Note: the PDK is modified. The flow below ran on IHP SG13G2 with a modified .lib file, in which the cells' delays, pin capacitances and power were randomly rescaled. The results are therefore not those of the original IHP SG13G2. The other PDK files (.lef, .gds, wire RC) are unchanged.

--- src/rtl/red_secuencial.sv ---
`default_nettype none
// ============================================================================
// red_secuencial : serial MSB-first unsigned comparator, Zout = (A > B), one bit/clk
// Option macro RED_EARLY_EXIT_EN : finish as soon as {P,Q} is decided.  Rev 1.0
// ============================================================================
module red_secuencial #(
   parameter int N = 3
) (
   input  logic         clk,
   input  logic         reset,
   input  logic         start,
   input  logic [N-1:0] A,
   input  logic [N-1:0] B,
   output logic         busy,
   output logic         done,
   output logic         Zout,
   output logic [1:0]   pq
);
   localparam int IW = (N > 2) ? $clog2(N) : 1;
`ifdef RED_EARLY_EXIT_EN
   localparam bit EARLY_EXIT = 1'b1;
`else
   localparam bit EARLY_EXIT = 1'b0;
`endif
   localparam logic [IW-1:0] IDX_MSB = IW'(N - 1);
   localparam logic [IW-1:0] IDX_ONE = IW'(1);
   localparam logic [IW-1:0] IDX_ZERO = '0;

   typedef enum logic [1:0] {
      S_IDLE  = 2'd0,
      S_INIT  = 2'd1,
      S_SHIFT = 2'd2,
      S_FINAL = 2'd3
   } state_t;

   state_t        state_q, state_d;
   logic [N-1:0]  a_q, a_d;
   logic [N-1:0]  b_q, b_d;
   logic [IW-1:0] idx_q, idx_d;
   logic [1:0]    pq_q, pq_d;
   logic          zout_q, zout_d;
   logic          done_q, done_d;
   logic          bit_a, bit_b;
   logic [1:0]    cell_pq;

   always_ff @(posedge clk) begin
      if (reset) begin
         state_q <= S_IDLE;
         a_q     <= '0;
         b_q     <= '0;
         idx_q   <= '0;
         pq_q    <= 2'b00;
         zout_q  <= 1'b0;
         done_q  <= 1'b0;
      end else begin
         state_q <= state_d;
         a_q     <= a_d;
         b_q     <= b_d;
         idx_q   <= idx_d;
         pq_q    <= pq_d;
         zout_q  <= zout_d;
         done_q  <= done_d;
      end
   end

   // The single reused cell: with {P,Q} cleared it is also the initial cell.
   always_comb begin
      bit_a   = a_q[idx_q];
      bit_b   = b_q[idx_q];
      cell_pq = (pq_q == 2'b00) ? {bit_a & ~bit_b, ~bit_a & bit_b} : pq_q;
   end

   always_comb begin
      state_d = state_q;
      a_d     = a_q;
      b_d     = b_q;
      idx_d   = idx_q;
      pq_d    = pq_q;
      zout_d  = zout_q;
      done_d  = 1'b0;
      unique case (state_q)
         S_IDLE: begin
            if (start) begin
               a_d     = A;
               b_d     = B;
               pq_d    = 2'b00;
               idx_d   = IDX_MSB;
               state_d = S_INIT;
            end
         end
         S_INIT, S_SHIFT: begin
            pq_d  = cell_pq;
            idx_d = (idx_q != IDX_ZERO) ? idx_q - IDX_ONE : idx_q;
            if (idx_q == IDX_ONE || (EARLY_EXIT && cell_pq != 2'b00)) begin
               state_d = S_FINAL;
            end else begin
               state_d = S_SHIFT;
            end
         end
         S_FINAL: begin
            zout_d  = pq_q[1] | (~pq_q[1] & ~pq_q[0] & a_q[0] & ~b_q[0]);
            done_d  = 1'b1;
            state_d = S_IDLE;
         end
         default: state_d = S_IDLE;
      endcase
   end

   assign busy = (state_q != S_IDLE);
   assign done = done_q;
   assign Zout = zout_q;
   assign pq   = pq_q;

endmodule
`default_nettype wire

--- config.mk ---
export PLATFORM = ihp-sg13g2
export DESIGN_NAME = red_secuencial
export DESIGN_NICKNAME = d
export VERILOG_FILES = /design/src/rtl/red_secuencial.sv
export SDC_FILE = /design/constraint.sdc
export NUM_CORES = 1
export LEC_CHECK = 0
export ABC_CLOCK_PERIOD_IN_PS = 900
export BUFFER_PORTS_ARGS = -buffer_cell sg13g2_buf_2
export CAP_MARGIN = 20
export CORE_AREA = 20 20 83 86
export DETAILED_ROUTE_END_ITERATION = 12
export DIE_AREA = 0 0 103 106
export LIB_FILES = /design/modified/sg13g2_stdcell_typ_1p20V_25C.lib
export PLACE_DENSITY_LB_ADDON = 0.2
export SKIP_CTS_REPAIR_TIMING = 1
export SYNTH_ARGS = -nofsm -noshare
export SYNTH_HDL_FRONTEND = slang
export SYNTH_SLANG_ARGS = --single-unit
--- constraint.sdc ---
create_clock -name clk -period 0.9 [get_ports clk]
set_input_delay 0.135 -clock clk [delete_from_list [all_inputs] [get_ports clk]]
set_output_delay 0.135 -clock clk [all_outputs]
set_load 0.01 [all_outputs]
--- ihp-sg13g2_excerpts/config.mk ---
# From ihp-sg13g2/config.mk (excerpt)
# A value set with ?= is a default, which the design's own settings replace.
export DONT_USE_CELLS += \
sg13g2_lgcp_1 \
sg13g2_sighold \
sg13g2_slgcp_1 \
sg13g2_dfrbp_2
export MIN_ROUTING_LAYER    ?= Metal2
export MAX_ROUTING_LAYER    ?= Metal5
--- ihp-sg13g2_excerpts/tech.lef ---
# From ihp-sg13g2/lef/sg13g2_tech.lef (excerpt)
LAYER Metal2
  TYPE ROUTING ;
  DIRECTION VERTICAL ;
  PITCH 0.48 ;
  WIDTH 0.20 ;
END Metal2
LAYER Metal3
  TYPE ROUTING ;
  DIRECTION HORIZONTAL ;
  PITCH 0.42 ;
  WIDTH 0.20 ;
END Metal3
LAYER Metal4
  TYPE ROUTING ;
  DIRECTION VERTICAL ;
  PITCH 0.48 ;
  WIDTH 0.20 ;
END Metal4
LAYER Metal5
  TYPE ROUTING ;
  DIRECTION HORIZONTAL ;
  PITCH 0.42 ;
  WIDTH 0.20 ;
END Metal5
# From ihp-sg13g2/lef/sg13g2_stdcell.lef (excerpt)
SITE CoreSite
  CLASS CORE ;
  SIZE 0.48 BY 3.78 ;
END CoreSite
--- ihp-sg13g2_excerpts/setRC.tcl ---
# From ihp-sg13g2/setRC.tcl (excerpt)
# Resistance in kohm and capacitance in pF, per um of wire. Final timing uses extracted values instead.
set_layer_rc -layer Metal2 -resistance 2.53519E-03 -capacitance 1.69121E-04
set_layer_rc -layer Metal3 -resistance 1.54329E-03 -capacitance 1.82832E-04
set_layer_rc -layer Metal4 -resistance 6.31424E-04 -capacitance 1.66454E-04
set_layer_rc -layer Metal5 -resistance 6.84051E-04 -capacitance 8.57431E-05
set_wire_rc -signal -resistance 2.07259E-03 -capacitance 1.73072E-04
set_wire_rc -clock -resistance 2.48603E-03 -capacitance 1.44812E-04
--- ihp-sg13g2_excerpts/modified/cells.lib ---
/* Modified .lib (not the original IHP SG13G2 values) */
/* Excerpt of the modified library that the flow read. Cells: for some kinds of gate, the type with
   the most instances after synthesis (run 1). It also covers part of the worst setup path after
   synthesis (run 1). Some of that path's arcs have their delay table, with only the index points
   near the path's slews and loads. Of an arc's conditions, only those that set its delay on the
   path are kept. The other tables are samples, cut to their first index points. Other cells,
   attributes and tables are omitted. */
/* /design/modified/sg13g2_stdcell_typ_1p20V_25C.lib (modified) */
library (sg13g2_stdcell_typ_1p20V_25C) {
  delay_model : table_lookup;
  capacitive_load_unit (1,pf);
  leakage_power_unit : "1pW";
  time_unit : "1ns";
  voltage_unit : "1V";
  input_threshold_pct_fall : 50;
  input_threshold_pct_rise : 50;
  nom_voltage : 1.2;
  output_threshold_pct_fall : 50;
  output_threshold_pct_rise : 50;
  slew_lower_threshold_pct_fall : 20;
  slew_lower_threshold_pct_rise : 20;
  slew_upper_threshold_pct_fall : 80;
  slew_upper_threshold_pct_rise : 80;
  power_lut_template (POWER_7x7ds1) {
    variable_1 : input_transition_time;
    variable_2 : total_output_net_capacitance;
  }
  lu_table_template (TIMING_DELAY_7x7ds1) {
    variable_1 : input_net_transition;
    variable_2 : total_output_net_capacitance;
  }
  power_lut_template (passive_POWER_7x1ds1) {
    variable_1 : input_transition_time;
  }
  cell (sg13g2_a21oi_1) {
    area : 9.072;
    cell_leakage_power : 108.753;
    pin (Y) {
      direction : "output";
      function : "!((A1*A2)+B1)";
      timing () {
        related_pin : "A1";
        timing_sense : negative_unate;
        timing_type : combinational;
        cell_rise (TIMING_DELAY_7x7ds1) {
          index_1 ("0.0186, 0.0966, 0.174");
          index_2 ("0.001, 0.0234");
          values ( \
            "0.0525394, 0.200147", \
            "0.0813655, 0.236501", \
            "0.097145, 0.267066" \
          );
        }
      }
      internal_power () {
        related_pin : "B1";
        rise_power (POWER_7x7ds1) {
          index_1 ("0.0186, 0.0966, 0.174");
          index_2 ("0.001, 0.0234");
          values ( \
            "0.00182997, 0.00219508", \
            "0.00178146, 0.00199201", \
            "0.00190712, 0.00192954" \
          );
        }
      }
    }
    pin (A1) {
      direction : "input";
      capacitance : 0.00283308;
      rise_capacitance : 0.00280676;
      fall_capacitance : 0.0028594;
    }
    pin (A2) {
      direction : "input";
      capacitance : 0.00286652;
      rise_capacitance : 0.00291007;
      fall_capacitance : 0.00282297;
    }
    pin (B1) {
      direction : "input";
      capacitance : 0.00270559;
      rise_capacitance : 0.00277187;
      fall_capacitance : 0.00263932;
    }
  }
  cell (sg13g2_and2_1) {
    area : 9.072;
    cell_leakage_power : 96.327;
    pin (X) {
      direction : "output";
      function : "(A*B)";
      timing () {
        related_pin : "A";
        timing_sense : positive_unate;
        timing_type : combinational;
        cell_rise (TIMING_DELAY_7x7ds1) {
          index_1 ("0.0186, 0.0966, 0.174");
          index_2 ("0.001, 0.0234");
          values ( \
            "0.0510491, 0.104013", \
            "0.0758351, 0.129549", \
            "0.0921005, 0.14645" \
          );
        }
      }
    }
    pin (A) {
      direction : "input";
      capacitance : 0.00233916;
      rise_capacitance : 0.00234082;
      fall_capacitance : 0.00233748;
    }
    pin (B) {
      direction : "input";
      capacitance : 0.00233323;
      rise_capacitance : 0.00238234;
      fall_capacitance : 0.00228412;
    }
  }
  cell (sg13g2_buf_16) {
    area : 45.36;
    cell_leakage_power : 1787.15;
    pin (X) {
      direction : "output";
      function : "A";
      timing () {
        related_pin : "A";
        timing_sense : positive_unate;
        timing_type : combinational;
        cell_fall (TIMING_DELAY_7x7ds1) {
          index_1 ("0.0186, 0.0966");
          index_2 ("0.001, 0.3744");
          values ( \
            "0.0637541, 0.130856", \
            "0.101159, 0.169567" \
          );
        }
      }
    }
    pin (A) {
      direction : "input";
      capacitance : 0.0119349;
      rise_capacitance : 0.0121351;
      fall_capacitance : 0.0117348;
    }
  }
  cell (sg13g2_dfrbpq_1) {
    area : 48.9888;
    cell_leakage_power : 433.939;
    pin (Q) {
      direction : "output";
      function : "IQ";
      timing () {
        related_pin : "CLK";
        timing_sense : non_unate;
        timing_type : rising_edge;
        cell_fall (TIMING_DELAY_7x7ds1) {
          index_1 ("0.0186, 0.0966, 0.174");
          index_2 ("0.001, 0.0234");
          values ( \
            "0.126514, 0.171477", \
            "0.157353, 0.202419", \
            "0.178085, 0.223128" \
          );
        }
      }
    }
    pin (CLK) {
      direction : "input";
      capacitance : 0.00282507;
      rise_capacitance : 0.00302874;
      fall_capacitance : 0.00258746;
      internal_power () {
        rise_power (passive_POWER_7x1ds1) {
          index_1 ("0.0186, 0.0966");
          values ( \
            "0.0164597, 0.0158841" \
          );
        }
      }
    }
    pin (D) {
      direction : "input";
      capacitance : 0.00144801;
      rise_capacitance : 0.00143772;
      fall_capacitance : 0.00145831;
    }
    pin (RESET_B) {
      direction : "input";
      capacitance : 0.00518839;
      rise_capacitance : 0.00519852;
      fall_capacitance : 0.00517995;
    }
    ff (IQ,IQN) {
      clear : "RESET_B'";
      clocked_on : "CLK";
      next_state : "D";
    }
  }
  cell (sg13g2_inv_1) {
    area : 5.4432;
    cell_leakage_power : 69.9336;
    pin (Y) {
      direction : "output";
      function : "!(A)";
      timing () {
        related_pin : "A";
        timing_sense : negative_unate;
        timing_type : combinational;
        cell_rise (TIMING_DELAY_7x7ds1) {
          index_1 ("0.0186, 0.0966");
          index_2 ("0.001, 0.0234, 0.039");
          values ( \
            "0.0240607, 0.0993294, 0.14992", \
            "0.0466051, 0.149033, 0.20164" \
          );
        }
      }
    }
    pin (A) {
      direction : "input";
      capacitance : 0.0029248;
      rise_capacitance : 0.00297758;
      fall_capacitance : 0.00287202;
    }
  }
  cell (sg13g2_mux2_1) {
    area : 18.144;
    cell_leakage_power : 330.094;
    pin (X) {
      direction : "output";
      function : "(!S*A0)+(S*A1)";
      timing () {
        related_pin : "A0";
        timing_sense : positive_unate;
        timing_type : combinational;
        cell_rise (TIMING_DELAY_7x7ds1) {
          index_1 ("0.0186, 0.0966");
          index_2 ("0.001, 0.0234");
          values ( \
            "0.0668757, 0.126655", \
            "0.0969375, 0.156998" \
          );
        }
      }
    }
    pin (A0) {
      direction : "input";
      capacitance : 0.0025303;
      rise_capacitance : 0.00256894;
      fall_capacitance : 0.00249165;
    }
    pin (A1) {
      direction : "input";
      capacitance : 0.002625;
      rise_capacitance : 0.00266348;
      fall_capacitance : 0.00258651;
    }
    pin (S) {
      direction : "input";
      capacitance : 0.00459578;
      rise_capacitance : 0.0046379;
      fall_capacitance : 0.00455367;
    }
  }
  cell (sg13g2_nand2_1) {
    area : 7.2576;
    cell_leakage_power : 60.1217;
    pin (Y) {
      direction : "output";
      function : "!(A*B)";
      timing () {
        related_pin : "A";
        timing_sense : negative_unate;
        timing_type : combinational;
        cell_fall (TIMING_DELAY_7x7ds1) {
          index_1 ("0.0966, 0.174");
          index_2 ("0.001, 0.0234, 0.039");
          values ( \
            "0.0497553, 0.155663, 0.216366", \
            "0.0618263, 0.189126, 0.253979" \
          );
        }
      }
      internal_power () {
        related_pin : "B";
        rise_power (POWER_7x7ds1) {
          index_1 ("0.0186, 0.0966, 0.174");
          index_2 ("0.001, 0.0234");
          values ( \
            "0.00266623, 0.00286789", \
            "0.00245771, 0.00268182", \
            "0.00261673, 0.00259753" \
          );
        }
      }
    }
    pin (A) {
      direction : "input";
      capacitance : 0.00202015;
      rise_capacitance : 0.00204935;
      fall_capacitance : 0.00199095;
    }
    pin (B) {
      direction : "input";
      capacitance : 0.00208468;
      rise_capacitance : 0.00216722;
      fall_capacitance : 0.00200214;
    }
  }
  cell (sg13g2_nor2_1) {
    area : 7.2576;
    cell_leakage_power : 87.0697;
    pin (Y) {
      direction : "output";
      function : "!(A+B)";
    }
    pin (A) {
      direction : "input";
      capacitance : 0.00240214;
      rise_capacitance : 0.00237962;
      fall_capacitance : 0.00242465;
    }
    pin (B) {
      direction : "input";
      capacitance : 0.00230606;
      rise_capacitance : 0.00236429;
      fall_capacitance : 0.00224782;
    }
  }
  cell (sg13g2_nor4_2) {
    area : 21.7728;
    pin (Y) {
      direction : "output";
      function : "!(A+B+C+D)";
      timing () {
        related_pin : "D";
        timing_sense : negative_unate;
        timing_type : combinational;
        cell_rise (TIMING_DELAY_7x7ds1) {
          index_1 ("0.0186, 0.0966, 0.174");
          index_2 ("0.001, 0.0468, 0.078");
          values ( \
            "0.0653792, 0.35691, 0.550856", \
            "0.0908641, 0.383808, 0.578504", \
            "0.109631, 0.412478, 0.606985" \
          );
        }
      }
    }
    pin (A) {
      direction : "input";
      capacitance : 0.00454952;
      rise_capacitance : 0.00449696;
      fall_capacitance : 0.00460207;
    }
    pin (B) {
      direction : "input";
      capacitance : 0.00451656;
      rise_capacitance : 0.00450285;
      fall_capacitance : 0.00453026;
    }
    pin (C) {
      direction : "input";
      capacitance : 0.00448093;
      rise_capacitance : 0.00450312;
      fall_capacitance : 0.00445874;
    }
    pin (D) {
      direction : "input";
      capacitance : 0.00437184;
      rise_capacitance : 0.00451776;
      fall_capacitance : 0.00422592;
    }
  }
  cell (sg13g2_o21ai_1) {
    area : 9.072;
    cell_leakage_power : 146.902;
    pin (Y) {
      direction : "output";
      function : "!((A1+A2)*B1)";
      timing () {
        related_pin : "A2";
        timing_sense : negative_unate;
        timing_type : combinational;
        cell_rise (TIMING_DELAY_7x7ds1) {
          index_1 ("0.0186, 0.0966");
          index_2 ("0.001, 0.0234");
          values ( \
            "0.0807076, 0.298582", \
            "0.121298, 0.347749" \
          );
        }
      }
    }
    pin (A1) {
      direction : "input";
      capacitance : 0.00232637;
      rise_capacitance : 0.00239028;
      fall_capacitance : 0.00226245;
    }
    pin (A2) {
      direction : "input";
      capacitance : 0.00230501;
      rise_capacitance : 0.002434;
      fall_capacitance : 0.00217603;
    }
    pin (B1) {
      direction : "input";
      capacitance : 0.00221464;
      rise_capacitance : 0.00227674;
      fall_capacitance : 0.00215255;
    }
  }
  cell (sg13g2_tiehi) {
    area : 7.2576;
    cell_leakage_power : 36.001;
    pin (L_HI) {
      direction : "output";
      function : "1";
    }
  }
  cell (sg13g2_xnor2_1) {
    area : 14.5152;
    cell_leakage_power : 233.72;
    pin (Y) {
      direction : "output";
      function : "!(A^B)";
      timing () {
        related_pin : "B";
        timing_sense : positive_unate;
        timing_type : combinational;
        when : "A";
        cell_fall (TIMING_DELAY_7x7ds1) {
          index_1 ("0.0186, 0.0966");
          index_2 ("0.001, 0.0234");
          values ( \
            "0.0913637, 0.207251", \
            "0.132027, 0.250979" \
          );
        }
      }
    }
    pin (A) {
      direction : "input";
      capacitance : 0.00483474;
      rise_capacitance : 0.00486328;
      fall_capacitance : 0.0048062;
    }
    pin (B) {
      direction : "input";
      capacitance : 0.00437595;
      rise_capacitance : 0.00439426;
      fall_capacitance : 0.00435763;
    }
  }
}
Results with the modified .lib:
# The excerpt's cells in the synthesized netlist (run 1)

Cells by type:

| library cell                 | count | total area (um2) |
|---|---|---|
| nand2_1                      | 18    | 130.6 |
| dfrbpq_1                     | 14    | 685.8 |
| a21oi_1                      | 8     | 72.6 |
| o21ai_1                      | 5     | 45.4 |
| nor2_1                       | 5     | 36.3 |
| inv_1                        | 4     | 21.8 |
| and2_1                       | 3     | 27.2 |
| mux2_1                       | 2     | 36.3 |
| buf_16                       | 1     | 45.4 |
| nor4_2                       | 1     | 21.8 |
| xnor2_1                      | 1     | 14.5 |
| tiehi                        | 1     | 7.3 |
| types not in the excerpt (9) | 14    | 166.8 |
| total                        | 77    | 1311.7 |

# Cell delays on the worst setup path before layout (run 1)

No wires, ideal clock.

Path type: reg-to-reg
Clock arrival at the launching flip-flop: 0.0000 ns

Arc by arc:

| library cell | timing arc | transitions | slew at the input (ns) | load capacitance (pF) | cell delay (ns) | output arrival (ns) |
|---|---|---|---|---|---|---|
| dfrbpq_1     | CLK->Q     | rise->fall  | 0.0000                 | 0.0117                | 0.1407          | 0.1407 |
| buf_16       | A->X       | fall->fall  | 0.0371                 | 0.0204                | 0.0761          | 0.2168 |
| xnor2_1      | B->Y       | fall->fall  | 0.0207                 | 0.0065                | 0.1208          | 0.3376 |
| nor4_2       | D->Y       | fall->rise  | 0.0778                 | 0.0041                | 0.1044          | 0.4420 |
| nand2_1      | A->Y       | rise->fall  | 0.1072                 | 0.0022                | 0.0571          | 0.4991 |
| o21ai_1      | A2->Y      | fall->rise  | 0.0394                 | 0.0014                | 0.0959          | 0.5950 |

Arrival: 0.5950 ns
Data required time: 0.7901 ns
Slack: 0.1951 ns

Results with the modified .lib:
==> run metrics, run 1 <==
vias in the first global route=just under 600; Die Span X=around 100 µm; drt total wl=~2.0 mm; final setup TNS=0 ps; Cell Rows=16; Synth Area per Inst=about 17 µm²; Critical Path AT=~640 ps; placed cell areas=1460 µm²; Clk pwr share=10.3%; DR WL/cell=19.6 µm; 1st-pass router iterations=4; pins over their fanout limit=0; Power Density=1100 nW/µm²; Fmax achieved=1290 MHz; clock buffer depth=2; Taps Inserted=0; minimum clock period=775 ps; status=finished clean; DP Wirelength=1.67 mm; critical path class=flip-flop to primary output; part of the power in registers=between 80 and 90%; post-synthesis cell area=about 1300 µm²; htree depth=1; Placed Cells incl. Taps=101; CP Data Required Time=760 ps; DR WL Metal4=a little under 70 µm; boundary pin count=14; # DRC=0; Clock Latency Late Sink=170 ps; initial antenna violation count=0; global-route wire length before repair=3.54 mm; Initial Utilization=between 30% and 40%; VDD IR-drop max=11200 µV; Switching Share=about an eighth; Routability Congestion=0.477; Crit. Startpoint=state_q[1]$_SDFFE_PP0P_; combinational share of power=8.1%; final worst slack=125 ps; CP Launch Type=flip-flop; Slew Limit Fails=0; Slew headroom=94.1%; crit-path max FO=8; wire length on Metal3=861 µm; n_diodes=0; worst r2r src=state_q[1]$_SDFFE_PP0P_; CTS Buf Count=3; synth-to-layout area growth=14.0%; fin util=roughly 40%; port bufs=13; Max Used Layer=Metal4; Die ar.=10900 µm²; most frequent cells in the layout=18 x nand2_1, 16 x buf_2, 14 x dfrbpq_1, 14 x tiehi, 8 x a21oi_1; Hold Vio Cnt, Final=0; Final ANT Viol Nets=0; CTS Sinks=14; Hold Startpoint=B[1]; DR vias/cell=5.22; clock root buffer=buf_2; Psw=0.200 mW; share of cells above drive strength 1=18.3%; Layout Cells excl Fill=104; synthesized netlist cell count=77; Leak=96.8 nW; Setup Skew=2.65 ps; RSZ-0062 raised after global routing=no; WHS=125 ps; Yosys warnings=1; Min-Delay Path Class=input pin to flip-flop; Synth Register Bits=14; CP endpoint kind=primary output; fin area=1500 µm²; Final setup viols=0; Place WS=120 ps; sequential share of the synthesized area=around 52%; CTS tree=done; max cap viols=0; # nets final=115; Tot Pwr=about 1.6 mW; core box area=3770 µm²; Internal=1.45 mW; Metal2 Wirelength=1.11 mm; DRT iter0 DRCs=42; via count=543; final worst path period share=86.1%; total track usage=3.03%; largest net degree at the start of global routing=9; commonest non-fill, non-tap cell in the layout=nand2_1; Reg clk slew, reported paths=~70 ps; Distinct cells, synth=21; die height=106 µm; global route overflow=0; Worst Max-Slew Pin Slew=148 ps
==> power groups by stage <==
stage                     Combinational (mW)  Sequential (mW)  Clock (mW)
after floorplan                        0.121             1.36           0
after global placement                 0.132             1.37           0
after detailed placement               0.135             1.37           0
after CTS                              0.135             1.34       0.185
after global routing                   0.156             1.34       0.201
final                                  0.134             1.34       0.170
==> cells in the mapped netlist, drive strengths merged <==
master,instances,area (µm²)
nor4,1,21.8
nand2b,1,9.07
a22oi,2,21.7
xnor2,1,14.5
nor2,5,36.3
buf,3,67.1
nand2,19,142
nor3,3,27.2
o21ai,5,45.4
inv,4,21.8
mux2,2,36.3
dfrbpq,14,686
tiehi,1,7.26
nor2b,3,27.2
a21oi,8,72.6
and2,3,27.2
nand4,1,10.9
mux4,1,38.1
==> final cells by class <==
cell class                      instances  area [µm²]
Fill cell                             246        2280
Timing Repair Buffer                   14         125
Clock buffer                            3        27.2
Sequential cell                        14         686
Tie cell                               14         102
Multi-Input combinational cell         55         533
Inverter                                4        21.8
==> cell families (layout without fill, tap and decap cells) <==
logic type / after synthesis / count (layout) / share of synthesized area [%]
other cells: 1 / 14 / 0.553
xor+xnor: 1 / 1 / 1.11
mux: 3 / 3 / 5.67
compound gates: 15 / 15 / 10.6
flops: 14 / 14 / 52.3
buf+inv: 7 / 21 / 6.78
simple gates: 36 / 36 / 23.0
==> flip-flops by register name, indices dropped and copies added, names as in the netlist <==
name     cells
Zout         1
idx_q        2
state_q      2
b_q          3
a_q          3
done         1
pq           2
==> critical path, stage by stage, from the launching register on <==
cell and delay [ps]:
dfrbpq_1 210, nor2_2 120, inv_1 60, buf_2 90
==> metal layers <==
metal   global-route usage (%)  vias up
Metal1                       -      309
Metal4                       0        0
Metal3                    4.44       12
Metal5                       0        -
Metal2                    8.28      222
==> final timing paths <==
kind                                       endpoint  slack (ps)  cells after the start
worst min register to register   pq[0]$_SDFFE_PP0P_         270                      2
worst max register to register   pq[1]$_SDFFE_PP0P_         120                      4
worst max-delay path                           busy         120                      3
worst min-delay path            b_q[1]$_SDFFE_PP0P_         120                      3
Note: power is estimated with default switching activity, not from simulation.
==> run 2: changes to the inputs <==
--- a/config.mk
+++ b/config.mk
@@ -8,10 +8,11 @@
 export ABC_CLOCK_PERIOD_IN_PS = 900
 export BUFFER_PORTS_ARGS = -buffer_cell sg13g2_buf_2
 export CAP_MARGIN = 20
-export CORE_AREA = 20 20 83 86
+export CORE_AREA = 18 18 81 84
 export DETAILED_ROUTE_END_ITERATION = 12
-export DIE_AREA = 0 0 103 106
+export DIE_AREA = 0 0 99 102
 export LIB_FILES = /design/modified/sg13g2_stdcell_typ_1p20V_25C.lib
+export MAX_ROUTING_LAYER = Metal4
 export PLACE_DENSITY_LB_ADDON = 0.2
 export SKIP_CTS_REPAIR_TIMING = 1
 export SYNTH_ARGS = -nofsm -noshare
Results with the modified .lib:
==> run 2 against run 1 <==
  * Sequential share of layout area unchanged
  * Worst hold slack worse by 9.6 ps
  * Final cell count unchanged
  * Largest power group unchanged
  * Die area down 7.5%
  * Power up 0.23%
  * Global-route usage up 1.1 points
==> run metrics, run 2 (same netlist as run 1, synthesis figures left out) <==
Min-Delay Path Class=input pin to flip-flop; Slew Limit Fails=0 (unchanged); Layout Cells excl Fill=104 (unchanged); htree depth=1 (unchanged); largest net degree at the start of global routing=9 (unchanged); DR WL/cell=19.2 µm (-2.2%); CTS tree=done; Die Span X=99 µm (-3.9%); commonest non-fill, non-tap cell in the layout=nand2_1; DR vias/cell=5.13 (-1.7%); Worst Max-Slew Pin Slew=159 ps (+10.8 ps); status=finished clean; Placed Cells incl. Taps=101 (unchanged); Taps Inserted=0 (unchanged); port bufs=13 (unchanged); crit-path max FO=8 (unchanged); critical path class=flip-flop to primary output; Slew headroom=93.7% (-0.43 points); Initial Utilization=32.7% (-2.0 points); Clock Latency Late Sink=170 ps (about the same); via count=534 (-1.7%); Routability Congestion=0.570 (+19%); CP endpoint kind=primary output; boundary pin count=14 (unchanged); global route overflow=0 (unchanged); Critical Path AT=640 ps (about the same); share of cells above drive strength 1=18.3% (unchanged); final setup TNS=0 ps (unchanged); Die ar.=10100 µm² (-7.5%); synth-to-layout area growth=14.0% (unchanged); Setup Skew=0.626 ps (-2.02 ps); global-route wire length before repair=3.22 mm (-9.0%); CP Launch Type=flip-flop; WHS=115 ps (-9.59 ps); Worst Hold Depth=2 (-1); fin util=37.3% (-2.3 points); n_diodes=0 (unchanged); VDD IR-drop max=4850 µV (-57%); max cap viols=0 (unchanged); 1st-pass router iterations=2 (-2); minimum clock period=777 ps (+2.01 ps); CTS Buf Count=3 (unchanged); initial antenna violation count=0 (unchanged); worst r2r src=idx_q[0]$_SDFFE_PP0P_; R2R Setup Slk=130 ps (about the same); Reg clk slew, reported paths=80 ps (about the same); clock buffer depth=2 (unchanged); WHS Endpoint=idx_q[0]$_SDFFE_PP0P_; worst r2r path cells=3 (-1); vias in the first global route=549 (-5.7%); core box area=4010 µm² (+6.2%); Final setup viols=0 (unchanged); RSZ-0062 raised after global routing=no; Power Density=1100 nW/µm² (+0.23%); total track usage=4.10% (+1.1 points); DP Wirelength=1.61 mm (-3.5%); clock root buffer=buf_2; drt total wl=2.00 mm (-2.2%); Fmax achieved=1290 MHz (-0.26%); Leak=105 nW (+8.4%); # DRC=0 (unchanged); Hold Startpoint=reset; Cell Rows=17 (+1); pins over their fanout limit=0 (unchanged); die height=102 µm (-3.8%); R2R Path End=pq[1]$_SDFFE_PP0P_; largest registers=a_q: 3 flops, b_q: 3 flops; Final ANT Viol Nets=0 (unchanged); # nets final=115 (unchanged); DRT iter0 DRCs=38 (-9.5%); final worst path period share=86.3% (+0.22 points); most frequent cells in the layout=18 x nand2_1, 16 x buf_2, 14 x dfrbpq_1, 14 x tiehi, 8 x a21oi_1; filler cell count=268 (+8.9%); CP Data Required Time=760 ps (about the same); Hold Vio Cnt, Final=0 (unchanged); CTS Sinks=14 (unchanged)
[run 2: cell counts in the layout (fill, tap and decap cells not counted)]
No cell type changed its count.
[run 2: cell type report]
cell class | count | area (µm²) | share of cell area, %
Sequential cell | 14 | 686 | 45.9
Multi-Input combinational cell | 55 | 533 | 35.7
Timing Repair Buffer | 14 | 125 | 8.37
Tie cell | 14 | 102 | 6.80
Clock buffer | 3 | 27.2 | 1.82
Inverter | 4 | 21.8 | 1.46
[run 2: metrics by stage]
stage	total power, mW	setup slack (ps)	area (µm²)
after global routing	1.71	32.1	1500
final	1.65	123	1500
after floorplan	1.48	195	1410
after global placement	1.50	127	1460
after CTS	1.66	31.9	1490
after detailed placement	1.50	134	1460
[run 2: layer usage]
metal | global-route usage, % | wire length, µm | part of all wire, % | vias to the layer above
Metal5 | - | 0 | 0 | -
Metal4 | 0 | 6 | 0.30 | 0
Metal3 | 4.50 | 852 | 43 | 4
Metal2 | 7.71 | 1140 | 57 | 220
Metal1 | - | - | - | 310
[run 2: worst max-delay path by stage]
stage,depth (start not counted),startpoint,slack (ps),end
2_1_floorplan,5,state_q[1]$_SDFFE_PP0P_,200,pq[1]$_SDFFE_PP0P_
3_3_place_gp,4,state_q[1]$_SDFFE_PP0P_,130,b_q[0]$_SDFFE_PP0P_
3_5_place_dp,4,state_q[1]$_SDFFE_PP0P_,130,b_q[0]$_SDFFE_PP0P_
4_1_cts,3,state_q[1]$_SDFFE_PP0P_,30,busy
5_1_grt,4,state_q[1]$_SDFFE_PP0P_,30,pq[1]$_SDFFE_PP0P_
6_report,3,state_q[1]$_SDFFE_PP0P_,120,busy
[run 2: worst max-delay path, cell delays in order (launching register included)]
cell	delay (ps)
dfrbpq_1	200
nor2_2	130
inv_1	60
buf_2	90
[run 2: where the power goes]
part / switching (mW) / internal [mW]
Sequential: 0.0241 / 1.32
Clock: 0.119 / 0.0572
Combinational: 0.0619 / 0.0720
Total: 0.205 / 1.45
==> run 3: changes to the inputs <==
==> constraint.sdc (replaced) <==
create_clock -name clk -period 0.9 [get_ports clk]
set_input_delay 0.135 -clock clk [delete_from_list [all_inputs] [get_ports clk]]
set_output_delay 0.135 -clock clk [all_outputs]
set_load 0.05 [all_outputs]
Results with the modified .lib:
==> run 3 against run 2 <==
  * Global-route usage is the same
  * First-iteration DRC count is 16% higher
  * Worst hold slack worse by 2.1 ps
  * Die area stayed put
  * Worst setup slack better by 7.9 ps
  * Clock skew barely moved
  * Fmax rose by 1.0%
==> run metrics, run 3 (same netlist as run 1, synthesis figures left out) <==
status=finished clean; DR vias/cell=5.14 (+0.16%); Setup Skew=1.09 ps (+0.467 ps); drt total wl=2.00 mm (+0.35%); R2R Path End=pq[1]$_SDFFE_PP0P_; worst r2r src=idx_q[0]$_SDFFE_PP0P_; vias in the first global route=549 (unchanged); Metal2 Wirelength=1.15 mm (+0.62%); wire length on Metal3=841 µm (-1.3%); global-route wire length before repair=3.22 mm (unchanged); Cell Rows=17 (unchanged); final worst slack=131 ps (+7.88 ps); Cell Chain, Critical Path=nor2_2 > inv_1 > buf_2; Initial Utilization=32.7% (unchanged); critical path class=flip-flop to primary output; Final ANT Viol Nets=0 (unchanged); Final setup viols=0 (unchanged); clock buffer depth=2 (unchanged); minimum clock period=769 ps (-7.88 ps); Taps Inserted=0 (unchanged); RSZ-0062 raised after global routing=no; share of cells above drive strength 1=18.1% (-0.17 points); Leak=105 nW (about the same); pins over their fanout limit=0 (unchanged); Die ar.=10100 µm² (unchanged); max cap viols=0 (unchanged); worst r2r path cells=3 (unchanged); Power Density=1110 nW/µm² (+0.96%); Max Used Layer=Metal4; synth-to-layout area growth=14.5%; Tot Pwr=1.67 mW (+1.4%); die height=102 µm (unchanged); DR WL Metal4=16 µm (+170%); WHS Endpoint=idx_q[0]$_SDFFE_PP0P_; largest net degree at the start of global routing=9 (unchanged); Die Span X=99 µm (unchanged); core box area=4010 µm² (unchanged); CTS Sinks=14 (unchanged); total track usage=4.10% (unchanged); Slew Limit Fails=0 (unchanged); R2R Setup Slk=130 ps (about the same); CTS Buf Count=3 (unchanged); flip-flop and latch area=686 µm² (unchanged); area of the multi-input gates=533 µm² (unchanged); Place WS=134 ps (unchanged); port bufs=13 (unchanged); CP endpoint kind=primary output; global route overflow=0 (unchanged); Clock Latency Late Sink=170 ps (about the same); final worst path period share=85.5% (-0.88 points); CTS tree=done; Worst Max-Slew Pin Slew=157 ps (-1.85 ps); # DRC=0 (unchanged); Fmax achieved=1300 MHz (+1.0%); Hold Vio Cnt, Final=0 (unchanged); Critical Path AT=630 ps (about the same); Hold Startpoint=reset; Slew headroom=93.8% (about the same); DR WL/cell=19.1 µm (-0.61%); VDD IR-drop max=3610 µV (-26%); largest registers=a_q: 3 flops, b_q: 3 flops; commonest non-fill, non-tap cell in the layout=nand2_1; most frequent cells in the layout=18 x nand2_1, 16 x buf_2, 14 x dfrbpq_1, 14 x tiehi, 8 x a21oi_1; Slowest cell on crit path=dfrbpq_1; crit-path max FO=8 (unchanged); via count=540 (+1.1%); CP Data Required Time=760 ps (about the same); filler cell count=267 (-0.37%); htree depth=1 (unchanged); crit-path max cell delay=220 ps (+20 ps); DRT iter0 DRCs=44 (+16%); Routability Congestion=0.570 (unchanged); placed cell areas=1460 µm² (unchanged); fin area=1500 µm² (+0.48%); boundary pin count=14 (unchanged); initial antenna violation count=0 (unchanged); # nets final=116 (+0.87%); 1st-pass router iterations=4 (+2); Worst Hold Depth=2 (unchanged); DP Wirelength=1.61 mm (unchanged); CP Launch Type=flip-flop; n_diodes=0 (unchanged); clock root buffer=buf_2; Min-Delay Path Class=input pin to flip-flop; Reg clk slew, reported paths=80 ps (about the same)
-- run 3: cell count changes in the layout (fill, tap and decap cells not counted), sizes merged --
cell	previous run	this run
buf	17	18
-- run 3: worst max path at each step --
stage / to / slack [ps] / from / cells after the start
detailed placement: b_q[0]$_SDFFE_PP0P_ / 130 / state_q[1]$_SDFFE_PP0P_ / 4
global placement: b_q[0]$_SDFFE_PP0P_ / 130 / state_q[1]$_SDFFE_PP0P_ / 4
floorplan: busy / 180 / state_q[1]$_SDFFE_PP0P_ / 3
finish: busy / 130 / state_q[1]$_SDFFE_PP0P_ / 3
global route: pq[1]$_SDFFE_PP0P_ / 30 / state_q[1]$_SDFFE_PP0P_ / 4
CTS: busy / -20 / state_q[1]$_SDFFE_PP0P_ / 3
-- run 3: report_power, final --
part           internal [mW]  switching [mW]  total, mW
Combinational         0.0742          0.0812      0.155
Sequential              1.32          0.0242       1.34
Clock                 0.0572           0.122      0.180
Total                   1.45           0.228       1.67
-- run 3: layout make-up --
cell class | instances | share of cell area [%]
multi-input cells | 55 | 35.5
tie cells | 14 | 6.76
clock buffers | 3 | 1.81
flip-flops and latches | 14 | 45.7
repair buffers | 15 | 8.82
inverters | 4 | 1.45
-- run 3: stage by stage --
step                setup TNS (ps)  std cells  utilization (%)  hold WS (ps)
floorplan                        0         90                -           192
global placement                 0        101             36.5           256
detailed placement               0        101             36.5           259
CTS                          -21.7        104             37.2           110
global route                     0        105             37.5           105
finish                           0        105             37.5           113
-- run 3: worst max-delay path, delay by kind of cell (launching register included) --
| family | cells | cell delay (ps) |
|---|---|---|
| buf+inv | 2 | 180 |
| simple gates | 1 | 70 |
| flops | 1 | 220 |
-- run 3: per-layer routing --
metal	global-route usage [%]	vias up
Metal4	0	0
Metal5	-	-
Metal2	7.71	220
Metal1	-	312
Metal3	4.50	8
